[config.mk]
export PLATFORM = ihp-sg13g2
export DESIGN_NAME = spi_master_flat
export DESIGN_NICKNAME = d
export VERILOG_FILES = /design/src/rtl/spi_master_if.sv /design/src/rtl/spi_master.sv /design/src/flat_wrapper.sv
export SDC_FILE = /design/constraint.sdc
export NUM_CORES = 1
export LEC_CHECK = 0
export ABC_CLOCK_PERIOD_IN_PS = 3350
export BUFFER_PORTS_ARGS = -buffer_cell sg13g2_buf_2
export CAP_MARGIN = 20
export CORE_ASPECT_RATIO = 0.5
export CORE_MARGIN = 22
export CORE_UTILIZATION = 46
export CTS_BUF_LIST = sg13g2_buf_16
export CTS_CLUSTER_DIAMETER = 120
export CTS_CLUSTER_SIZE = 8
export DETAILED_ROUTE_END_ITERATION = 8
export PLACE_DENSITY = 0.7
export SLEW_MARGIN = 5
export SYNTH_ARGS = -nofsm -noshare
export SYNTH_HDL_FRONTEND = slang
export SYNTH_SLANG_ARGS = --single-unit
[constraint.sdc]
create_clock -name clock -period 3.35 [get_ports clock]
set_input_delay 0.335 -clock clock [delete_from_list [all_inputs] [get_ports clock]]
set_output_delay 0.335 -clock clock [all_outputs]
set_load 0.01 [all_outputs]
[src/rtl/spi_master_if.sv]
// Request/response bundle between a host and spi_master.
// The host drives the request side, spi_master returns status.
interface spi_master_if;
  logic       start;
  logic       rw;
  logic [5:0] address;
  logic [7:0] wr_data;
  logic       busy;
  logic       done;
  logic [7:0] rd_data;

  modport master (
    output start, rw, address, wr_data,
    input  busy, done, rd_data
  );

  modport slave (
    input  start, rw, address, wr_data,
    output busy, done, rd_data
  );
endinterface

[src/rtl/spi_master.sv]
// SPI mode 0 initiator: one 16-bit register read or write per request.
// Frame is {rw, 0, addr[5:0]} then data, MSB first; miso holds read data.
module spi_master #(
  parameter int unsigned CLK_DIV  = 4,
  parameter int unsigned CS_SETUP = 2,
  parameter int unsigned CS_HOLD  = 2,
  parameter int unsigned CS_GAP   = 2
) (
  input  logic       clock,
  input  logic       reset,
  spi_master_if.slave bus,
  output logic       spi_clk,
  output logic       cs_n,
  output logic       mosi,
  input  logic       miso
);

  typedef enum logic [2:0] {
    IDLE, SETUP, SHIFT, HOLD, DONE, GAP
  } state_e;

  localparam logic [7:0] DIV_LAST   = 8'(CLK_DIV - 1);
  localparam logic [7:0] SETUP_LAST = 8'(CS_SETUP - 1);
  localparam logic [7:0] HOLD_LAST  = 8'(CS_HOLD - 1);
  localparam logic [7:0] GAP_LAST   = 8'(CS_GAP - 1);
  localparam bit         NO_GAP     = (CS_GAP == 0);

  state_e      state_q;
  logic [15:0] sr_q;
  logic [7:0]  rx_q;
  logic [7:0]  rd_q;
  logic [7:0]  cnt_q;
  logic [3:0]  bit_q;
  logic        rw_q;
  logic        busy_q;
  logic        done_q;
  logic        sclk_q;
  logic        csn_q;
  logic        mosi_q;

  assign bus.busy    = busy_q;
  assign bus.done    = done_q;
  assign bus.rd_data = rd_q;
  assign spi_clk     = sclk_q;
  assign cs_n        = csn_q;
  assign mosi        = mosi_q;

  // Frame sequencer; every pin and status output is registered here.
  always_ff @(posedge clock) begin
    if (reset) begin
      state_q <= IDLE;
      sr_q    <= '0;
      rx_q    <= '0;
      rd_q    <= '0;
      cnt_q   <= '0;
      bit_q   <= '0;
      rw_q    <= 1'b0;
      busy_q  <= 1'b0;
      done_q  <= 1'b0;
      sclk_q  <= 1'b0;
      csn_q   <= 1'b1;
      mosi_q  <= 1'b0;
    end else begin
      done_q <= 1'b0;
      unique case (state_q)
        IDLE: begin
          if (bus.start) begin
            // Reads shift out zeros in the data byte.
            sr_q    <= {bus.rw, 1'b0, bus.address,
                        bus.rw ? bus.wr_data : 8'h00};
            rw_q    <= bus.rw;
            mosi_q  <= bus.rw;
            csn_q   <= 1'b0;
            busy_q  <= 1'b1;
            cnt_q   <= '0;
            state_q <= SETUP;
          end
        end
        SETUP: begin
          if (cnt_q == SETUP_LAST) begin
            cnt_q   <= '0;
            bit_q   <= '0;
            state_q <= SHIFT;
          end else begin
            cnt_q <= cnt_q + 8'd1;
          end
        end
        SHIFT: begin
          if (cnt_q != DIV_LAST) begin
            cnt_q <= cnt_q + 8'd1;
          end else begin
            cnt_q <= '0;
            if (!sclk_q) begin
              sclk_q <= 1'b1;
              // Only byte-1 samples carry read data.
              if (bit_q[3]) begin
                rx_q <= {rx_q[6:0], miso};
              end
            end else begin
              sclk_q <= 1'b0;
              if (bit_q == 4'd15) begin
                state_q <= HOLD;
              end else begin
                bit_q  <= bit_q + 4'd1;
                sr_q   <= {sr_q[14:0], 1'b0};
                mosi_q <= sr_q[14];
              end
            end
          end
        end
        HOLD: begin
          if (cnt_q == HOLD_LAST) begin
            cnt_q   <= '0;
            csn_q   <= 1'b1;
            mosi_q  <= 1'b0;
            done_q  <= 1'b1;
            if (!rw_q) begin
              rd_q <= rx_q;
            end
            state_q <= DONE;
          end else begin
            cnt_q <= cnt_q + 8'd1;
          end
        end
        DONE: begin
          if (NO_GAP) begin
            busy_q  <= 1'b0;
            state_q <= IDLE;
          end else begin
            state_q <= GAP;
          end
        end
        GAP: begin
          if (cnt_q == GAP_LAST) begin
            busy_q  <= 1'b0;
            state_q <= IDLE;
          end else begin
            cnt_q <= cnt_q + 8'd1;
          end
        end
        default: state_q <= IDLE;
      endcase
    end
  end

endmodule

[src/flat_wrapper.sv]
// flat-port wrapper written by rule: the top's interface ports become plain ports
module spi_master_flat 
#(
  parameter int unsigned CLK_DIV  = 4,
  parameter int unsigned CS_SETUP = 2,
  parameter int unsigned CS_HOLD  = 2,
  parameter int unsigned CS_GAP   = 2
)
  (clock, reset, spi_clk, cs_n, mosi, miso, bus_start, bus_rw, bus_address, bus_wr_data, bus_busy, bus_done, bus_rd_data);
  spi_master_if bus_i ();
  input  logic clock;
  input  logic reset;
  output logic spi_clk;
  output logic cs_n;
  output logic mosi;
  input  logic miso;
  input wire logic [$bits(bus_i.start)-1:0] bus_start;
  input wire logic [$bits(bus_i.rw)-1:0] bus_rw;
  input wire logic [$bits(bus_i.address)-1:0] bus_address;
  input wire logic [$bits(bus_i.wr_data)-1:0] bus_wr_data;
  output wire logic [$bits(bus_i.busy)-1:0] bus_busy;
  output wire logic [$bits(bus_i.done)-1:0] bus_done;
  output wire logic [$bits(bus_i.rd_data)-1:0] bus_rd_data;
  assign bus_i.start = bus_start;
  assign bus_i.rw = bus_rw;
  assign bus_i.address = bus_address;
  assign bus_i.wr_data = bus_wr_data;
  assign bus_busy = bus_i.busy;
  assign bus_done = bus_i.done;
  assign bus_rd_data = bus_i.rd_data;
  spi_master #(.CLK_DIV(CLK_DIV), .CS_SETUP(CS_SETUP), .CS_HOLD(CS_HOLD), .CS_GAP(CS_GAP)) u_core (.clock(clock), .reset(reset), .bus(bus_i), .spi_clk(spi_clk), .cs_n(cs_n), .mosi(mosi), .miso(miso));
endmodule
=== Word level (Yosys, flattened, before mapping) ===
Cells that the tools add are included.

* Register bits: 52
* Bits of input ports: 19
* Output and inout bits: 13
* Logic and storage cells: 92

* $add $sub $neg: 2
* Equality and inequality tests: 17
* Muxes and demuxes: 37
* Bitwise gates (word level): 4
* Reductions and logical operators: 20

{| class="wikitable"
|+ Operators by type and width
! cell !! number
|-
| two-way mux 15 bit || 4
|-
| two-way mux 8 bit || 5
|-
| one-hot mux 8 bit (4 select lines) || 1
|-
| one-hot mux 15 bit (2 select lines) || 1
|-
| two-way mux 3 bit || 7
|-
| one-hot mux 3 bit (6 select lines) || 1
|-
| two-way mux 4 bit || 4
|-
| AND reduction 3 bit || 4
|-
| two-way mux 1 bit || 10
|-
| != test 2 x 1 -> 1 bit, second input constant || 5
|-
| AND reduction 5 bit || 2
|-
| adder 8 x 1 -> 8 bit, second input constant || 1
|-
| == test 8 x 1 -> 1 bit, second input constant || 1
|-
| != test 2 bit, second input constant || 4
|-
| != test 8 x 2 -> 1 bit, second input constant || 1
|-
| one-hot mux 4 bit (2 select lines) || 1
|-
| nonzero test 2 bit || 4
|-
| AND reduction 7 bit || 1
|-
| == test 3 x 2 -> 1 bit, second input constant || 2
|-
| == test 3 bit, second input constant || 2
|-
| AND reduction 6 bit || 1
|-
| adder 4 x 1 -> 4 bit, second input constant || 1
|-
| == test 4 bit, second input constant || 1
|-
| inverter 1 bit || 4
|-
| other kinds (9) || 12
|}

=== Longest topological paths before layout ===
Gate-level depths: netlist (run 1).

* Depth in word-level cells: 5
* Gate-level depth with buffers: 8
* Mapped depth without buffers: 5

=== Least setup slack after synthesis (run 1) ===
No wires, ideal clock.

* Path type: flip-flop to flip-flop
* From: reg u_core.cnt_q[3]
* To: reg u_core.rd_q[4] (netlist: u_core.bus.rd_data[4])
* Library setup time: 0.126 ns
* Arrival: 1.114 ns
* Required time: 3.224 ns
* Slack: 2.110 ns
* Stages on the path, launching flop included: 7
* Path buffers: 1
* Clock period less this slack: 1.240 ns
* Cells stage by stage: dfrbpq_1 nor4_2 nand4_1 nor4_2 buf_8 nand2b_1 a21oi_1

* Cells in the longest elaborated chain, start to end: 2

{| class="wikitable"
|+ Ends and longest elaborated chain
! what !! RTL line !! RTL
|-
| start: declaration || spi_master.sv:32 || <nowiki>logic [7:0] cnt_q;</nowiki>
|-
| start signal: assignment || spi_master.sv:85 || <nowiki>cnt_q <= cnt_q + 8'd1;</nowiki>
|-
| start signal: assignment || spi_master.sv:90 || <nowiki>cnt_q <= cnt_q + 8'd1;</nowiki>
|-
| start signal: assignment || spi_master.sv:122 || <nowiki>cnt_q <= cnt_q + 8'd1;</nowiki>
|-
| == test 8 x 1 -> 1 bit || spi_master.sv:112 || <nowiki>if (cnt_q == HOLD_LAST) begin</nowiki>
|-
| AND reduction 3 bit (no line) || - ||
|-
| end signal: assignment || spi_master.sv:118 || <nowiki>rd_q <= rx_q;</nowiki>
|-
| end: declaration || spi_master.sv:31 || <nowiki>logic [7:0] rd_q;</nowiki>
|}

No other way between the ends.
A chain may end at the register's enable or synchronous reset.

=== Worst setup path after layout (run 1) ===
* From: reg u_core.cnt_q[3]
* To: reg u_core.sr_q[3]

* Cells in the longest elaborated chain, start to end: 3

{| class="wikitable"
|+ Ends and longest elaborated chain
! what !! RTL line !! RTL
|-
| != test 8 x 2 -> 1 bit || spi_master.sv:89 || <nowiki>if (cnt_q != DIV_LAST) begin</nowiki>
|-
| != test 2 bit (no line) || - ||
|-
| AND reduction 5 bit (no line) || - ||
|-
| end signal: assignment || spi_master.sv:69 || <nowiki>sr_q <= {bus.rw, 1'b0, bus.address,</nowiki>
|-
| end signal: assignment || spi_master.sv:105 || <nowiki>sr_q <= {sr_q[14:0], 1'b0};</nowiki>
|-
| end: declaration || spi_master.sv:29 || <nowiki>logic [15:0] sr_q;</nowiki>
|}

No other way between the ends.

==> impl_results.md, run 1 <==
- Status: completed
- Post-layout instance count excluding filler cells: 393
- DR WL Metal4: 139 um
- FF-to-FF setup slack: 1.66 ns
- Proportion of layout cells with a drive suffix above 1: 11.96%
- Global-route wire length before repair: 13900 um
- Residual antenna-violating net count after detailed routing: 0
- GRT overflow: 0
- H-tree levels: 3
- Floorplan Core Area: 10410 um^2
- Aggregate global-route resource usage: 5.277%
- Number of sinks handled by clock tree synthesis: 52
- Area Growth Syn to Fin: 22.31%
- Root Buffer Master: sg13g2_buf_16
- Cell row count: 19
- Floorplan die height: 116.7 um
- Number of max-fanout violations in the final report: 0
- Post-Synthesis Cells: 293
- Maximum clock rate: 592.0 MHz
- Hold violation count in the final report: 0
- Power Dens Cells: 264.5 nW/um^2
- Final Max Slew Viols: 0
- Multi-input gate area: 2094 um^2
- Clock-pin slew of the registers on the worst-case setup and hold paths: 0.02 ns
- Path type of the worst min-delay path: reg -> reg
- Shortest clock period the worst path allows after layout: 1.689 ns
- Number of hold buffers added after cts: 0
- Reg2reg start: u_core.cnt_q[3]$_SDFFE_PP0P_
- Crit-path max FO: 8
- Leakage Power: 0.3061 uW
- Total iterations of the first detailed-routing run: 4
- Clock buffers created by TritonCTS: 9
- Critical path launch point type: register
- Source-to-sink clock delay at the later pin of the worst-skew pair: 0.16 ns
- Detailed Place HPWL: 6362 um
- Pin count of the biggest net entering global routing: 9
- Worst Path Arrival: 1.72 ns
- Number of buffers added for setup after CTS: 0
- Vias per cell: 5.789
- Post-synthesis register bit count: 52
- Number of different library cells in the post-synthesis netlist: 34
- Fin Setup TNS: 0 ns
- Maximum ir drop on the vdd rail: 4.154 mV
- Clock tree from TritonCTS: done
- Sum of routed wire segments on Metal2: 4716 um
- Register area share after synthesis: 52.39%
- Storage cell area: 2547 um^2
- Maximum number of buffers from clock root to sink: 2
- Launching instance or port of the critical path: u_core.cnt_q[3]$_SDFFE_PP0P_
- Area of the die: 22100 um^2
- First-iteration detailed-routing DRC count: 109
- Non-Filler Cell Area, Final: 5948 um^2
- Initial standard-cell utilization of the core: 46.71%
- Final estimated routing congestion in global placement: 0.4831
- Resized cells post-CTS: 0
- Count of inserted antenna diode cells: 0
- Vias in the first global route: 2298
- Sort of element at the end of the critical path: register
- Final Net Count: 410
- Setup slack of the critical path after layout: 1.661 ns
- Average cell area after synthesis: 16.60 um^2
- Length of routed Metal3 wiring: 3412 um
- Routed length per placed instance: 21.04 um
- Max-capacitance violation count: 0
- Commonest non-fill, non-tap cells in the layout: 52 x sg13g2_dfrbpq_1, 52 x sg13g2_tiehi, 39 x sg13g2_a21oi_1
- Number of well-tap cells placed: 0
- Die boundary width: 189.4 um
- Critical path class: reg -> reg
- Number of I/O port buffers: 31
- Top routing layer used: Metal4
- Top_reg_cell synth: sg13g2_dfrbpq_1
- Start point of the worst min-delay path: u_core.rx_q[7]$_SDFFE_PP0P_
- Initial antenna violation count: 0
- Count of vias placed by the detailed router: 2275
- Number of remaining DRC errors: 0
- Critical Path RT: 3.38 ns
- Worst relative slew slack: 86.95%
- Worst clock skew: 0.002451 ns
- Placed instance count: 380
- Count of synthesis-stage warnings from yosys: 1
- Cell area after placement: 5518 um^2
- Final worst-path cycle share: 50.42%
- Combined area of all synthesized cells: 4863 um^2
- Tightest Pin Transition: 0.3273 ns
- Final wirelength: 8268 um
- # setup viols final: 0
- Io pins: 32
- Worst slack, placed: 1.675 ns
- Setup repair after global routing missed its margin: false
- Number of filler instances in the final layout: 575
==> per-layer routing <==
| layer | vias up | track usage, % |
|---|---|---|
| Metal3 | 28 | 7.820 |
| Metal4 | 0 | 0.02037 |
| Metal2 | 1039 | 14.03 |
| Metal5 | - | 0 |
| Metal1 | 1208 | - |
==> critical path, stage by stage, from the launching register on <==
cell	delay, ns
sg13g2_dfrbpq_1	0.22
sg13g2_nor4_2	0.22
sg13g2_nand3_1	0.15
sg13g2_buf_1	0.18
sg13g2_or3_1	0.28
sg13g2_buf_1	0.15
sg13g2_buf_1	0.15
sg13g2_a21o_1	0.14
sg13g2_a21oi_1	0.07
==> power breakdown <==
part | switching [uW] | internal [uW]
Combinational | 68.5 | 43.5
Clock | 182 | 394
Sequential | 12.3 | 873
Total | 262 | 1310
==> registers in the layout (all words and copies together), names as in the netlist <==
name and count:
u_core.rw_q 1, u_core.state_q 3, u_core.bus.done 1, u_core.cs_n 1, u_core.sr_q 15, u_core.rx_q 8, u_core.bus.rd_data 8, u_core.mosi 1
u_core.cnt_q 8, u_core.spi_clk 1, u_core.bus.busy 1, u_core.bit_q 4
==> final cells by class <==
cell class                 count  share of cell area [%]
sequential                    52                   42.83
multi-input combinational    213                   35.20
timing repair buffer          55                   7.657
clock buffer                   9                   6.864
tie                           52                   6.345
inverter                       8                  0.7322
clock inverter                 4                  0.3661
==> Yosys cell counts, types with 2 or more instances <==
master | number | area share, %
sg13g2_a21o_1 | 8 | 2.1
sg13g2_a21oi_1 | 39 | 7.3
sg13g2_a221oi_1 | 8 | 2.4
sg13g2_a22oi_1 | 7 | 1.6
sg13g2_and2_1 | 5 | 0.93
sg13g2_and3_1 | 2 | 0.52
sg13g2_and4_1 | 2 | 0.60
sg13g2_buf_1 | 12 | 1.8
sg13g2_buf_2 | 5 | 0.93
sg13g2_dfrbpq_1 | 52 | 52
sg13g2_inv_1 | 8 | 0.90
sg13g2_nand2_1 | 27 | 4.0
sg13g2_nand2_2 | 2 | 0.45
sg13g2_nand2b_1 | 20 | 3.7
sg13g2_nand3_1 | 14 | 2.6
sg13g2_nand3b_1 | 3 | 0.78
sg13g2_nand4_1 | 5 | 1.1
sg13g2_nor2_1 | 15 | 2.2
sg13g2_nor2b_1 | 12 | 2.2
sg13g2_nor3_1 | 19 | 3.5
sg13g2_nor4_2 | 3 | 1.3
sg13g2_o21ai_1 | 5 | 0.93
sg13g2_or2_1 | 3 | 0.56
sg13g2_xnor2_1 | 3 | 0.90
sg13g2_xor2_1 | 5 | 1.5
==> stage by stage <==
stage	util [%]	power (uW)	hold slack, ns
after global placement	53.00	999.0	0.2881
after floorplan	-	967.6	0.2717
final	57.13	1573	0.2935
after CTS	57.13	1583	0.2960
after global routing	57.13	1622	0.3203
after detailed placement	53.00	1002	0.2898
==> cell families (layout without fill, tap and decap cells) <==
group / count (synthesis) / after routing / share of synthesized area, %
multiplexers: 1 / 1 / 0.3732
AO/OA/AOI/OAI: 67 / 67 / 14.25
flip-flops: 52 / 52 / 52.39
XOR/XNOR: 8 / 8 / 2.388
AND/OR/NAND/NOR: 137 / 137 / 26.05
buffers and inverters: 27 / 76 / 4.403
other: 1 / 52 / 0.1493
==> final timing paths <==
kind	end	cells past startpoint
setup reg to reg	u_core.sr_q[3]$_SDFFE_PP0P_	8
hold / removal	u_core.bus.rd_data[7]$_SDFFE_PP0P_	2
hold reg to reg	u_core.bus.rd_data[7]$_SDFFE_PP0P_	2
setup / recovery	u_core.sr_q[3]$_SDFFE_PP0P_	8
Power figures use the tool's default switching activity.
==> run 2, diff against run 1 <==
Settings changed: ABC_CLOCK_PERIOD_IN_PS 3350 to 1500, PLACE_DENSITY 0.7 to 0.72.
Clock period 3.35 ns to 1.5 ns, I/O delays scaled along.
==> impl_results.md, run 2 (same netlist as run 1, synthesis figures left out) <==
- Storage cell area: 2547 um^2 (unchanged)
- Max-capacitance violation count: 0 (unchanged)
- Final estimated routing congestion in global placement: 0.4830 (about the same)
- Power share of the clock group: 36.4% (-0.2 points)
- Worst-case hold path end point: u_core.rx_q[0]$_SDFFE_PP0P_
- Initial standard-cell utilization of the core: 46.71% (unchanged)
- Number of flip-flops under the largest register name: 15 (unchanged)
- Sum of routed wire segments on Metal2: 5086 um (+7.8%)
- Area Growth Syn to Fin: 25.15%
- Clock-pin slew of the registers on the worst-case setup and hold paths: 0.02 ns (about the same)
- Number of well-tap cells placed: 0 (unchanged)
- Number of sinks handled by clock tree synthesis: 52 (unchanged)
- Number of hold buffers added after cts: 0 (unchanged)
- Placed instance count: 389 (+2.4%)
- DR WL Metal4: 151 um (+8.6%)
- Maximum number of buffers from clock root to sink: 2 (unchanged)
- Non-Filler Cell Area, Final: 6086 um^2 (+2.3%)
- Critical Path RT: 1.54 ns (-1.84 ns)
- Io pins: 32 (unchanged)
- Hold violation count in the final report: 0 (unchanged)
- Worst Path Arrival: 1.44 ns (-0.28 ns)
- Final wirelength: 8642 um (+4.5%)
- Detailed Place HPWL: 6744 um (+6.0%)
- Vias per cell: 5.708 (-1.4%)
- Power, Total: 3524 uW (+120%)
- Sort of element at the end of the critical path: register
- GRT overflow: 0 (unchanged)
- Floorplan die height: 116.7 um (unchanged)
- Number of max-fanout violations in the final report: 0 (unchanged)
- Status: completed
- Largest reg by FF count: u_core.sr_q
- H-tree levels: 3 (unchanged)
- Crit-path max FO: 8 (unchanged)
- Source-to-sink clock delay at the later pin of the worst-skew pair: 0.16 ns (about the same)
- Combinational power share: 7.5% (+0.4 points)
- Commonest non-fill, non-tap cells in the layout: 52 x sg13g2_dfrbpq_1, 52 x sg13g2_tiehi, 39 x sg13g2_a21oi_1
- # setup viols final: 0 (unchanged)
- Floorplan Core Area: 10410 um^2 (unchanged)
- Initial antenna violation count: 0 (unchanged)
- Die boundary width: 189.4 um (unchanged)
- First-iteration detailed-routing DRC count: 107 (-1.8%)
- Path type of the worst min-delay path: in -> reg
- Cell row count: 19 (unchanged)
- Maximum ir drop on the vdd rail: 2.737 mV (-34%)
- Final Max Slew Viols: 0 (unchanged)
- Length of routed Metal3 wiring: 3404 um (-0.23%)
- Fraction of power consumed by sequential logic: 56.1% (-0.2 points)
- Count of vias placed by the detailed router: 2306 (+1.4%)
- Count of inserted antenna diode cells: 0 (unchanged)
- Number of remaining DRC errors: 0 (unchanged)
- Leakage Power: 0.3046 uW (-0.47%)
- Cell area after placement: 5619 um^2 (+1.8%)
- Power Dens Cells: 579.0 nW/um^2 (+120%)
- Shortest clock period the worst path allows after layout: 1.403 ns (-0.2867 ns)
- Final core area utilization: 58.45% (+1.3 points)
- Clock buffers created by TritonCTS: 9 (unchanged)
- Total iterations of the first detailed-routing run: 4 (unchanged)
- Routed length per placed instance: 21.39 um (+1.7%)
- Number of I/O port buffers: 31 (unchanged)
- FF-to-FF setup slack: 0.1 ns (-1.56 ns)
- Tightest Pin Transition: 0.3083 ns (-0.01903 ns)
- Worst clock skew: 0.002529 ns (+0.00007808 ns)
- Count of cells along the worst register-to-register path: 8 (unchanged)
- Reg-to-reg critical path endpoint: u_core.sr_q[3]$_SDFFE_PP0P_
- Multi-input gate area: 2096 um^2 (about the same)
- Final worst-path cycle share: 93.50% (+43 points)
- Area of the die: 22100 um^2 (unchanged)
- Aggregate global-route resource usage: 5.326% (+0.049 points)
- Start point of the worst min-delay path: miso
- Reg2reg start: u_core.cnt_q[5]$_SDFFE_PP0P_
- Pin count of the biggest net entering global routing: 9 (unchanged)
- Number of filler instances in the final layout: 554 (-3.7%)
- Vias in the first global route: 2305 (+0.30%)
- Critical path launch point type: register
- Post-layout instance count excluding filler cells: 404 (+2.8%)
- Net load switching power: 587.0 uW (+120%)
- Final Net Count: 421 (+2.7%)
- Worst relative slew slack: 87.71% (+0.76 points)
- Residual antenna-violating net count after detailed routing: 0 (unchanged)
- Proportion of layout cells with a drive suffix above 1: 14.11% (+2.1 points)
- Global-route wire length before repair: 13870 um (-0.21%)
- Critical path class: reg -> reg
- Root Buffer Master: sg13g2_buf_16
- Maximum clock rate: 713.0 MHz (+20%)
- Int Pwr: 2936 uW (+120%)
- Clock tree from TritonCTS: done
- Number of cells on the worst hold path: 3 (+1)
- Fraction of power spent switching nets: 16.66% (-0.023 points)
==> run 2: worst max-delay path by stage <==
stage / to / slack [ns] / depth (start not counted) / from
5_1_grt: u_core.sr_q[3]$_SDFFE_PP0P_ / -0.02 / 8 / u_core.cnt_q[5]$_SDFFE_PP0P_
2_1_floorplan: u_core.bus.rd_data[4]$_SDFFE_PP0P_ / 0.26 / 6 / u_core.cnt_q[3]$_SDFFE_PP0P_
3_3_place_gp: u_core.bus.rd_data[0]$_SDFFE_PP0P_ / 0.1 / 6 / u_core.cnt_q[3]$_SDFFE_PP0P_
3_5_place_dp: u_core.sr_q[3]$_SDFFE_PP0P_ / 0.04 / 8 / u_core.cnt_q[3]$_SDFFE_PP0P_
6_report: u_core.sr_q[3]$_SDFFE_PP0P_ / 0.1 / 8 / u_core.cnt_q[5]$_SDFFE_PP0P_
4_1_cts: u_core.sr_q[3]$_SDFFE_PP0P_ / 0.02 / 8 / u_core.cnt_q[3]$_SDFFE_PP0P_
==> run 2: layout make-up <==
type                       count  area share [%]
sequential                    52           41.86
timing repair buffer          66           9.720
inverter                       8          0.7156
tie                           52           6.202
clock inverter                 4          0.3578
multi-input combinational    213           34.44
clock buffer                   9           6.708
==> run 2: stage by stage <==
stage	setup slack, ns	hold WS, ns	TNS (ns)
global placement	0.09552	0.2843	0
detailed placement	0.03973	0.2885	0
CTS	0.02073	0.1526	0
floorplan	0.2599	0.2558	0
finish	0.09744	0.1633	0
global route	-0.01832	0.1594	-0.03337
==> run 2: timing repair <==
item / CTS / global route
setup buffers: 0 / 2
setup endpoints to repair: 0 / 20
gates resized for setup: 0 / 3
endpoints found under the hold margin: 0 / 0
==> run 2: power by group through the flow <==
| stage | registers (uW) | logic, uW | clock network, uW |
|---|---|---|---|
| 3_3_place_gp | 1990 | 251 | 0 |
| 4_1_cts | 1970 | 260 | 1300 |
| 6_report | 1980 | 265 | 1280 |
| 3_5_place_dp | 1990 | 259 | 0 |
| 2_1_floorplan | 1980 | 176 | 0 |
| 5_1_grt | 1980 | 299 | 1340 |
==> run 2: critical path, stage by stage (launching register included) <==
cell,delay (ns)
sg13g2_dfrbpq_1,0.20
sg13g2_nor4_2,0.22
sg13g2_nand3_1,0.13
sg13g2_buf_2,0.14
sg13g2_or3_2,0.23
sg13g2_buf_2,0.14
sg13g2_buf_1,0.11
sg13g2_nand3_1,0.06
sg13g2_a21oi_1,0.06
==> run 2: routing by layer <==
layer	share of wire [%]	GRT usage, %	vias up
Metal5	0	0	-
Metal4	1.7	0	0
Metal3	39	7.556	35
Metal2	59	14.62	1036
Metal1	-	-	1235
==> run 3, diff against run 2 <==
Settings changed: CORE_ASPECT_RATIO 0.5 to 0.7.
==> impl_results.md, run 3 (same netlist as run 1, synthesis figures left out) <==
- Status: completed
- Initial standard-cell utilization of the core: 47.77% (+1.1 points)
- Maximum number of buffers from clock root to sink: 2 (unchanged)
- H-tree levels: 3 (unchanged)
- Residual antenna-violating net count after detailed routing: 0 (unchanged)
- Fin Setup TNS: 0 ns (unchanged)
- Crit-path max FO: 8 (unchanged)
- Resized cells post-CTS: 0 (unchanged)
- Number of well-tap cells placed: 0 (unchanged)
- Power Dens Cells: 582.3 nW/um^2 (+0.57%)
- Sort of element at the end of the critical path: register
- Source-to-sink clock delay at the later pin of the worst-skew pair: 0.16 ns (about the same)
- Area of the die: 21700 um^2 (-1.8%)
- Count of vias placed by the detailed router: 2242 (-2.8%)
- Number of remaining DRC errors: 0 (unchanged)
- Clock-pin slew of the registers on the worst-case setup and hold paths: 0.02 ns (about the same)
- Largest reg by FF count: u_core.sr_q
- Number of sinks handled by clock tree synthesis: 52 (unchanged)
- Number of max-fanout violations in the final report: 0 (unchanged)
- Hold violation count in the final report: 0 (unchanged)
- Critical Path RT: 1.54 ns (about the same)
- Final Net Count: 418 (-0.71%)
- Number of I/O port buffers: 31 (unchanged)
- First-iteration detailed-routing DRC count: 115 (+7.5%)
- Floorplan die height: 130.0 um (+11%)
- Critical path's largest stage delay: 0.22 ns (about the same)
- Number of buffer and inverter stages on the critical path: 2 (-1)
- Maximum ir drop on the vdd rail: 23.87 mV (+770%)
- Worst relative slew slack: 84.63% (-3.1 points)
- Routed length per placed instance: 21.21 um (-0.83%)
- FF-to-FF setup slack: 0.1 ns (about the same)
- Global-route wire length before repair: 14070 um (+1.4%)
- Leakage Power: 0.2889 uW (-5.2%)
- Tightest Pin Transition: 0.3854 ns (+0.07710 ns)
- Final Max Slew Viols: 0 (unchanged)
- Setup repair after global routing missed its margin: false
- Cell row count: 22 (+3)
- Most used cell along the critical path: sg13g2_nor4_2
- Number of filler instances in the final layout: 542 (-2.2%)
- Area Growth Syn to Fin: 24.25%
- Count of cells along the worst register-to-register path: 7 (-1)
- Worst clock skew: 0.004035 ns (+0.001506 ns)
- Total number of cells along the worst setup path: 7 (-1)
- Floorplan Core Area: 10180 um^2 (-2.2%)
- Hold WS: 0.1569 ns (-0.006397 ns)
- Number of buffers added for setup after CTS: 0 (unchanged)
- Setup slack of the critical path after layout: 0.09778 ns (+0.0003476 ns)
- Number of hold buffers added after cts: 0 (unchanged)
- Chain of cells forming the critical path: nor4_2 -> nand4_1 -> nor4_2 -> buf_8 -> buf_1 -> nand2b_1 -> a21oi_1
- Path type of the worst min-delay path: in -> reg
- # setup viols final: 0 (unchanged)
- Clock buffers created by TritonCTS: 9 (unchanged)
- Critical path class: reg -> reg
- Io pins: 32 (unchanged)
- Commonest non-fill, non-tap cells in the layout: 52 x sg13g2_dfrbpq_1, 52 x sg13g2_tiehi, 39 x sg13g2_a21oi_1
- Root Buffer Master: sg13g2_buf_16
- Final estimated routing congestion in global placement: 0.4820 (-0.21%)
- Worst slack, placed: 0.1110 ns (+0.07131 ns)
- Initial antenna violation count: 0 (unchanged)
- Total iterations of the first detailed-routing run: 4 (unchanged)
- Vias in the first global route: 2371 (+2.9%)
- Final worst-path cycle share: 93.48% (about the same)
- Detailed Place HPWL: 6645 um (-1.5%)
- Number of cells on the worst hold path: 2 (-1)
- Clock tree from TritonCTS: done
- Final core area utilization: 59.36% (+0.91 points)
- Proportion of layout cells with a drive suffix above 1: 13.97% (-0.14 points)
- Die boundary width: 166.9 um (-12%)
- Critical path launch point type: register
- Critical-path top delay cell: sg13g2_dfrbpq_1
- Aggregate global-route resource usage: 5.549% (+0.22 points)
- Shortest clock period the worst path allows after layout: 1.402 ns (-0.0003476 ns)
- GRT overflow: 0 (unchanged)
- Number of flip-flops under the largest register name: 15 (unchanged)
- Worst Path Arrival: 1.44 ns (about the same)
- Cell area after placement: 5612 um^2 (-0.13%)
- Maximum clock rate: 713.2 MHz (about the same)
- Max-capacitance violation count: 0 (unchanged)
- Non-Filler Cell Area, Final: 6042 um^2 (-0.72%)
- Vias per cell: 5.591 (-2.0%)
- Pin count of the biggest net entering global routing: 9 (unchanged)
- Worst path top cell family by delay: simple AND/OR/NAND/NOR gates
- Final wirelength: 8507 um (-1.6%)
- Count of inserted antenna diode cells: 0 (unchanged)
-- run 3: area by class of cell --
type / instances / area (um^2) / area share (%)
Clock inverter: 4 / 21.77 / 0.3604
Inverter: 8 / 43.55 / 0.7207
Multi-Input combinational cell: 213 / 2094 / 34.65
Clock buffer: 9 / 408.2 / 6.757
Sequential cell: 52 / 2547 / 42.16
Timing Repair Buffer: 63 / 549.8 / 9.099
Tie cell: 52 / 377.4 / 6.246
-- run 3: power breakdown --
part           internal [uW]  switching, uW
clock                    879            398
sequential              1950           24.4
combinational            107            160
-- run 3: worst paths after layout --
check / startpoint / endpoint
max: u_core.cnt_q[3]$_SDFFE_PP0P_ / u_core.bus.rd_data[3]$_SDFFE_PP0P_
min: reset / u_core.rw_q$_SDFFE_PP0P_
max reg2reg: u_core.cnt_q[3]$_SDFFE_PP0P_ / u_core.bus.rd_data[3]$_SDFFE_PP0P_
min reg2reg: u_core.bit_q[3]$_SDFFE_PP0P_ / u_core.bit_q[3]$_SDFFE_PP0P_
-- run 3: metal layers --
layer	GRT usage [%]	up-vias	wire, um
Metal1	-	1226	-
Metal2	13.77	975	4454
Metal3	8.970	41	3842
Metal4	0	0	210
Metal5	0	-	0
-- run 3: metrics by stage --
stage | total power [uW] | std cells
6_report | 3518 | 401
5_1_grt | 3621 | 401
4_1_cts | 3538 | 401
3_5_place_dp | 2251 | 388
3_3_place_gp | 2246 | 388
2_1_floorplan | 2161 | 344
